File: src/rtl/cf_math_pkg.sv
// cf_math_pkg: small elaboration-time math helpers shared across the codebase.
//   idx_width(n) : bits needed to index n items (at least 1)
//   ceil_div(a,b): integer ceiling division
package cf_math_pkg;

  function automatic int unsigned idx_width(input int unsigned num_idx);
    return (num_idx > 32'd1) ? unsigned'($clog2(num_idx)) : 32'd1;
  endfunction

  function automatic int unsigned ceil_div(input int unsigned dividend,
                                           input int unsigned divisor);
    return (dividend + divisor - 32'd1) / divisor;
  endfunction

endpackage

File: src/rtl/dma_burst_pkg.sv
// dma_burst_pkg: shared types and constants for the DMA burst scheduler.
//   PageBytes     : AXI bursts must not cross this boundary
//   AxLenWidth    : width of the AXI AxLEN field
//   burst_state_e : scheduler FSM states
//   burst_req_t   : registered burst fields (addr held at the widest supported width)
//   beats_of()    : ceil(len / beat_bytes) via shift plus OR of the remainder bits
package dma_burst_pkg;
  import cf_math_pkg::idx_width;

  localparam int unsigned PageBytes    = 4096;
  localparam int unsigned AxLenWidth   = 8;
  localparam int unsigned MaxAddrWidth = 64;
  localparam int unsigned MaxLenWidth  = 64;

  typedef enum logic [1:0] {
    IDLE,
    CALC,
    ISSUE,
    DONE
  } burst_state_e;

  typedef struct packed {
    logic [MaxAddrWidth-1:0] addr;
    logic [AxLenWidth-1:0]   len;
    logic                    last;
  } burst_req_t;

  function automatic logic [MaxLenWidth:0] beats_of(input logic [MaxLenWidth-1:0] len,
                                                    input int unsigned beat_bytes);
    int unsigned           off;
    logic [MaxLenWidth-1:0] mask;
    off  = idx_width(beat_bytes);
    mask = (MaxLenWidth'(1) << off) - MaxLenWidth'(1);
    return {1'b0, len >> off} + (MaxLenWidth + 1)'(|(len & mask));
  endfunction

endpackage

File: src/rtl/dma_burst_len_calc.sv
// dma_burst_len_calc: combinational beat count for the next burst.
//   cur_addr  : beat-aligned address of the next burst
//   rem_beats : beats still to issue for the command (non-zero when used)
//   n         : min(rem_beats, MaxBeats, beats left in the 4 KiB page)
//   last      : this burst finishes the command
module dma_burst_len_calc
  import dma_burst_pkg::*;
  import cf_math_pkg::*;
#(
  parameter int unsigned AddrWidth = 64,
  parameter int unsigned DataWidth = 64,
  parameter int unsigned RemWidth  = 30,
  parameter int unsigned MaxBeats  = 256
) (
  input  logic [AddrWidth-1:0] cur_addr,
  input  logic [RemWidth-1:0]  rem_beats,
  output logic [RemWidth-1:0]  n,
  output logic                 last
);

  localparam int unsigned BeatBytes = DataWidth / 8;
  localparam int unsigned OffW      = idx_width(BeatBytes);
  localparam int unsigned PageBeats = ceil_div(PageBytes, BeatBytes);

  logic [RemWidth-1:0] page_left;
  logic                unused_addr;

  // Beats until the page boundary; ranges 1..PageBeats.
  assign page_left = RemWidth'(PageBeats) - RemWidth'(cur_addr[11:OffW]);

  // Only the in-page beat index matters here.
  assign unused_addr = ^{cur_addr[AddrWidth-1:12], cur_addr[OffW-1:0]};

  always_comb begin
    n = rem_beats;
    if (n > RemWidth'(MaxBeats)) n = RemWidth'(MaxBeats);
    if (n > page_left)           n = page_left;
  end

  assign last = (n == rem_beats);

endmodule

File: src/rtl/dma_burst_sched.sv
// dma_burst_sched: splits one (address, byte length) command into AXI bursts
// of at most MaxBeats beats that never cross a 4 KiB page.
//   clk_i, rst_i         : clock, asynchronous active-high reset
//   cmd_valid_i/ready_o  : command handshake (ready only while idle)
//   cmd_addr_i, cmd_len_i: start address (sub-beat bits ignored), byte length
//   burst_valid_o/ready_i: burst handshake toward the AXI address channel
//   burst_addr_o/len_o   : beat-aligned burst address, AxLEN (beats-1)
//   burst_last_o         : final burst of the command
//   cmd_done_o           : one-cycle pulse after the command is fully issued
//   busy_o               : FSM is not idle
module dma_burst_sched
  import dma_burst_pkg::*;
  import cf_math_pkg::*;
#(
  parameter int unsigned AddrWidth = 64,
  parameter int unsigned LenWidth  = 32,
  parameter int unsigned DataWidth = 64,
  parameter int unsigned MaxBeats  = 256
) (
  input  logic                  clk_i,
  input  logic                  rst_i,
  input  logic                  cmd_valid_i,
  output logic                  cmd_ready_o,
  input  logic [AddrWidth-1:0]  cmd_addr_i,
  input  logic [LenWidth-1:0]   cmd_len_i,
  output logic                  burst_valid_o,
  input  logic                  burst_ready_i,
  output logic [AddrWidth-1:0]  burst_addr_o,
  output logic [AxLenWidth-1:0] burst_len_o,
  output logic                  burst_last_o,
  output logic                  cmd_done_o,
  output logic                  busy_o
);

  localparam int unsigned BeatBytes = DataWidth / 8;
  localparam int unsigned OffW      = idx_width(BeatBytes);
  localparam int unsigned RemW      = LenWidth - OffW + 1;

  burst_state_e         state;
  logic [AddrWidth-1:0] cur_addr;
  logic [RemW-1:0]      rem_beats;
  burst_req_t           burst_q;
  logic                 burst_valid_q;
  logic                 cmd_ready_q;
  logic                 cmd_done_q;

  logic [RemW-1:0]      cmd_beats;
  logic [RemW-1:0]      calc_n;
  logic                 calc_last;
  logic                 unused_addr_lo;

  assign cmd_beats      = RemW'(beats_of(MaxLenWidth'(cmd_len_i), BeatBytes));
  assign unused_addr_lo = ^cmd_addr_i[OffW-1:0];

  dma_burst_len_calc #(
    .AddrWidth (AddrWidth),
    .DataWidth (DataWidth),
    .RemWidth  (RemW),
    .MaxBeats  (MaxBeats)
  ) u_len_calc (
    .cur_addr  (cur_addr),
    .rem_beats (rem_beats),
    .n         (calc_n),
    .last      (calc_last)
  );

  always_ff @(posedge clk_i or posedge rst_i) begin
    if (rst_i) begin
      state         <= IDLE;
      cur_addr      <= '0;
      rem_beats     <= '0;
      burst_q       <= '0;
      burst_valid_q <= 1'b0;
      cmd_ready_q   <= 1'b0;
      cmd_done_q    <= 1'b0;
    end else begin
      case (state)
        IDLE: begin
          cmd_done_q <= 1'b0;
          // Ready is registered and reset low, so it rises on the first idle
          // cycle after reset and otherwise is set on the way out of DONE.
          if (!cmd_ready_q) begin
            cmd_ready_q <= 1'b1;
          end else if (cmd_valid_i) begin
            cmd_ready_q <= 1'b0;
            cur_addr    <= {cmd_addr_i[AddrWidth-1:OffW], {OffW{1'b0}}};
            rem_beats   <= cmd_beats;
            if (cmd_beats == '0) begin
              state      <= DONE;
              cmd_done_q <= 1'b1;
            end else begin
              state <= CALC;
            end
          end
        end
        CALC: begin
          burst_q.addr  <= MaxAddrWidth'(cur_addr);
          burst_q.len   <= AxLenWidth'(calc_n - RemW'(1));
          burst_q.last  <= calc_last;
          rem_beats     <= rem_beats - calc_n;
          cur_addr      <= cur_addr + (AddrWidth'(calc_n) << OffW);
          burst_valid_q <= 1'b1;
          state         <= ISSUE;
        end
        ISSUE: begin
          if (burst_ready_i) begin
            burst_valid_q <= 1'b0;
            if (burst_q.last) begin
              state      <= DONE;
              cmd_done_q <= 1'b1;
            end else begin
              state <= CALC;
            end
          end
        end
        DONE: begin
          cmd_done_q  <= 1'b0;
          cmd_ready_q <= 1'b1;
          state       <= IDLE;
        end
        default: state <= IDLE;
      endcase
    end
  end

  assign cmd_ready_o   = cmd_ready_q;
  assign burst_valid_o = burst_valid_q;
  assign burst_addr_o  = burst_q.addr[AddrWidth-1:0];
  assign burst_len_o   = burst_q.len;
  assign burst_last_o  = burst_q.last;
  assign cmd_done_o    = cmd_done_q;
  assign busy_o        = (state != IDLE);

endmodule

File: config.mk
export PLATFORM = asap7
export DESIGN_NAME = dma_burst_sched
export DESIGN_NICKNAME = d
export VERILOG_FILES = /design/src/rtl/cf_math_pkg.sv /design/src/rtl/dma_burst_pkg.sv /design/src/rtl/dma_burst_len_calc.sv /design/src/rtl/dma_burst_sched.sv
export SDC_FILE = /design/constraint.sdc
export NUM_CORES = 1
export LEC_CHECK = 0
export BUFFER_PORTS_ARGS = -buffer_cell BUFx2_ASAP7_75t_R
export CAP_MARGIN = 20
export CORE_UTILIZATION = 59
export CORNER = TC
export CTS_CLUSTER_DIAMETER = 20
export CTS_CLUSTER_SIZE = 24
export DETAILED_ROUTE_END_ITERATION = 7
export PLACE_DENSITY = 0.87
export SLEW_MARGIN = 5
export SYNTH_ARGS = -nofsm -noshare
export SYNTH_HDL_FRONTEND = slang
export SYNTH_SLANG_ARGS = --single-unit
File: constraint.sdc
# times in ps, capacitances in fF
create_clock -name clk_i -period 1000 [get_ports clk_i]
set_input_delay 300 -clock clk_i [delete_from_list [all_inputs] [get_ports clk_i]]
set_output_delay 300 -clock clk_i [all_outputs]
set_load 10 [all_outputs]
# Word level (Yosys, flattened, before mapping)
# Cells that the tools add are included.
[word_totals] latch_bits=0 input_bits=100 elab_cells=61 reg_bits=172 output_inout_bits=77 mem_count=0 mem_bits_rw=0 mem_bits_ro=0
[op_classes] shift=0 addsub=5 eq_ne=8 bitwise=0 mux=25 reduce_logical=12 n_div=0 mul=0 order_cmp=2
[op_table] op="$mux W64" count=2
[op_table] op="$pmux W64 S2" count=1
[op_table] op="$mux W30" count=4
[op_table] op="$add A64 B33 Y64" count=1
[op_table] op="$pmux W30 S2" count=1
[op_table] op="$add A29 B1 Y30" count=1
[op_table] op="$eq A30 B30 Y1" count=1
[op_table] op="$gt A30 B30 Y1" count=1
[op_table] op="$gt A30 B9 Y1 const B" count=1
[op_table] op="$logic_not A30 Y1" count=1
[op_table] op="$sub A30 B30 Y30" count=1
[op_table] op="$sub A10 B9 Y11 const A" count=1
[op_table] op="$mux W2" count=5
[op_table] op="$reduce_and A3 Y1" count=3
[op_table] op="$mux W1" count=8
[op_table] op="$ne A2 B2 Y1 const B" count=4
[op_table] op="$pmux W2 S4" count=1
[op_table] op="$reduce_bool A2 Y1" count=4
[op_table] op="$sub A8 B1 Y8 const B" count=1
[op_table] op="$eq A2 B2 Y1 const B" count=2
[op_table] op="$pmux W1 S2" count=2
[op_table] op="$pmux W1 S3" count=1
[op_table] op="$reduce_bool A3 Y1" count=1
[op_table] op="$reduce_or A3 Y1" count=1
[op_table] op="other kinds (3)" count=3

# Longest topological paths before layout
[logic_depth] ltp_word=7 mapped_depth=21 depth_no_buf=18

# Hierarchy
# From an unflattened synthesis, not the netlist that was laid out.
[hier_totals] cells_unflattened=1768 hier_area_um2=220.756
[modules_own_cells] mod="dma_burst_sched" cells_each=1622 instances=1 area_each_um2=206.817 seq_area_each_um2=62.927
[modules_own_cells] mod="dma_burst_len_calc" cells_each=146 instances=1 area_each_um2=13.938 seq_area_each_um2=0.000

# Least setup slack after synthesis
# No wires, ideal clock.
[synth_timing] path_type="input-to-reg" start="in cmd_len_i[2]" end="reg rem_beats[28]" required_time_ps=991.5 setup_ps=8.5 n_path_buf=0 path_stages=15 setup_slack_ps=103.6 arrival_ps=887.9 path_cell_list="OR3x2 > AND4x1 > AND5x1 > AND5x1 > AND4x1 > AND4x1 > AND2x2 > AND4x1 > AND3x1 > AND4x1 > AND3x1 > XOR2x2 > OA21x2 > OR4x1 > OA211x2"
[synth_between] elab_chain_len=5
[synth_lines] item="start, declared" line="dma_burst_sched.sv:25" text="input logic [LenWidth-1:0] cmd_len_i,"
[synth_lines] item="$reduce_or A3 Y1" line="dma_burst_pkg.sv:34" text="return {1'b0, len >> off} + (MaxLenWidth + 1)'(|(len & mask));"
[synth_lines] item="$add A29 B1 Y30" line="dma_burst_pkg.sv:34"
[synth_lines] item="$mux W30" line="dma_burst_sched.sv:84" text="end else if (cmd_valid_i) begin"
[synth_lines] item="$mux W30" line="dma_burst_sched.sv:82" text="if (!cmd_ready_q) begin"
[synth_lines] item="$pmux W30 S2" line="dma_burst_sched.sv:77" text="case (state)"
[synth_lines] item="end signal, assigned" line="dma_burst_sched.sv:87" text="rem_beats <= cmd_beats;"
[synth_lines] item="end signal, assigned" line="dma_burst_sched.sv:100" text="rem_beats <= rem_beats - calc_n;"
[synth_lines] item="end, declared" line="dma_burst_sched.sv:41" text="logic [RemW-1:0] rem_beats;"
# No other way between the ends. The select of a mux whose other input is x is not followed.
# A chain may end at the register's enable or synchronous reset.

# Worst setup path in the final report
# Same ends and word-level chain as after synthesis.

==> metrics.txt <==
worst slew pin tran 251 ps; Port Buffer Count between 150 and 200; CTS Sinks around 170; Setup TNS 0 ps; remaining antenna violation count 0; root buf cell BUFx4; Core ar. roughly 290 um^2; Worst Path Arrival ~940 ps; vias 14490; std cell rows 63; largest net degree at the start of global routing around 110; Final #Nets 1734; RSZ-0062 raised after global routing no; DRT Wirelength slightly above 4000 um; Final Worst Setup Slack between 100 and 150 ps; dpl ws 59.7 ps; Mean Syn Cell Area ~0.13 um^2; clock-pin slew of the registers on the worst-case setup and hold paths approximately 17 ps; most common cell after layout, fill and taps aside INVx1; power density over cell area roughly 8500 nW/um^2; Cells after Synth approximately 1400; Die X ~19 um; dpl cell area around 190 um^2; die area approximately 370 um^2; vias in the first global route roughly 13000; first-pass GRT wire length about 6500 um; Worst EP required roughly 1100 ps; clk buf depth 2; worst hold path type reg2reg; GP Congestion 0.613; sequential area share after synthesis 35.9%; CTS tree built; critical path type in2reg; wire length on M2 ~1300 um; worst relative slew slack a little over a fifth; Post CTS Setup Buffer Count 0; DRC violations left 0; Die Height approximately 19 um; final instance area 199 um^2; Worst IR Drop VDD between 2000 and 3000 uV; Num CTS Buffers 17; share of cells above drive strength 1 around 29%; DR WL M4 643 um; CTS H-tree lvls 4; most frequent cells in the layout INVx1 (195), BUFx2 (170), DFFASRHQNx1 (166), TIEHIx1 (166), AO21x1 (130); Area Overhead vs Synth 13.4%; gr ovfl total 0; clock skew roughly 9.7 ps; M3 WL post-DR between 2000 and 2500 um; Synth Cell Area ~180 um^2; initial drt markers 445; drt wl/cell 2.34 um; crit start category primary input; final worst path period share about 86%; Fin. Hold Viols 0; Worst Setup End Kind register; crit-path max FO 6; Final HPWL DP just under 3000 um; total of max-cap violations 0; Hold Buf Count CTS 0; final hold slack approximately 58 ps; TritonRoute pass-1 iters 4; overall power approximately 0.0017 W; Setup Viol. Count Final 0; outcome completed; diode count 0; Fmax achieved ~1200 MHz; Netlist cell types 44; Final Critical Period 863 ps; Initial Util around 60%; Total GRT Usage 13.5%; Synth Flop Type DFFASRHQNx1; Vias/cell between 8 and 9; Synth Register Bits 166; leak pwr 133 nW; boundary pin count around 180; post_cts resized 0; Clock Latency Late Sink between 80 and 90 ps; Synth async-reset ratio 100%; Warnings, synthesis 1; Pins Over Slew Limit 0
layout make-up:
cell class,instances,area [um^2]
Clock inverter,12,2.10
Sequential cell,166,62.9
Timing Repair Buffer,178,13.2
Multi-Input combinational cell,904,96.8
Tap cell,126,3.67
Clock buffer,20,3.92
Tie cell,169,7.39
Fill cell,1459,93.4
Inverter,196,8.62
power breakdown:
part / total [W] / leakage [nW] / internal [W] / switching [W]
registers: 0.000434 / 28.8 / 0.000328 / 0.000105
clock network: 0.000174 / 7.47 / 0.0000887 / 0.0000857
logic: 0.00108 / 96.4 / 0.000450 / 0.000628
total: 0.00169 / 133 / 0.000867 / 0.000819
critical path, stage by stage:
cell,delay (ps)
BUFx2,13
OR3x2,22
AND4x1,50
AND5x1,59
AND5x1,57
AND4x1,51
AND4x1,41
AND2x2,30
AND4x1,49
AND3x1,43
AND4x1,52
AND3x1,36
XOR2x2,29
OA21x2,25
OR4x1,38
OA211x2,38
path summary, 6_finish.rpt:
kind	end	depth (start not counted)	slack (ps)	start
max	rem_beats[28]	16	137	cmd_len_i[2]
min	burst_addr_o[24]	1	58	burst_addr_o[24]
max reg2reg	rem_beats[22]	17	146	rem_beats[6]
min reg2reg	burst_addr_o[24]	1	58	burst_addr_o[24]
max in group asynchronous	cur_addr[47]	3	592	rst_i
min in group asynchronous	burst_addr_o[26]	2	230	rst_i
cells in the mapped netlist, types with 5 or more instances:
master	count	area, um^2
INVx1	196	8.57
DFFASRHQNx1	166	62.9
AO21x1	130	11.4
OR3x1	99	8.66
BUFx2	87	6.34
OA21x2	75	7.65
AND3x1	70	6.12
NAND2x1	58	5.07
AO32x1	44	5.13
OAI21x1	41	4.78
AND2x2	39	3.41
AOI21x1	39	4.55
XNOR2x2	38	6.09
NOR2x1	36	3.15
AND4x1	29	2.96
OR4x1	27	2.76
XOR2x2	25	4.01
OA211x2	23	2.68
OR2x2	23	2.01
AO221x1	16	2.33
AOI22x1	14	2.04
AO222x2	13	2.27
AND5x1	10	1.17
OR5x1	10	1.17
MAJx2	6	0.787
AO22x1	5	0.656
layer usage:
layer	global-route usage [%]	vias to the layer above	part of all wire [%]
M7	0	-	0
M6	0	0	0.024
M5	3.23	2	3.3
M4	3.43	156	15
M3	28.0	1388	51
M2	31.7	7766	31
M1	-	5178	-
kinds of logic after synthesis:
group	synth area share (%)
AO/OA/AOI/OAI	26.8
XOR/XNOR	5.77
adder cells (fa/ha/maj)	0.683
buffers and inverters	8.75
flip-flops	35.9
other	0.0499
AND/OR/NAND/NOR	22.0
stage by stage:
step                      util (%)  cells
after floorplan                  -   1526
after global placement        66.0   1739
after detailed placement      66.0   1739
after CTS                     68.0   1771
after global routing          68.0   1771
final                         68.0   1771
flip-flops by register name, summed over array words and instances (netlist names):
name / count
cur_addr: 61
state: 2
cmd_ready_o: 1
rem_beats: 30
burst_last_o: 1
burst_len_o: 8
burst_valid_o: 1
cmd_done_o: 1
burst_addr_o: 61
(Power assumes the default switching activity.)
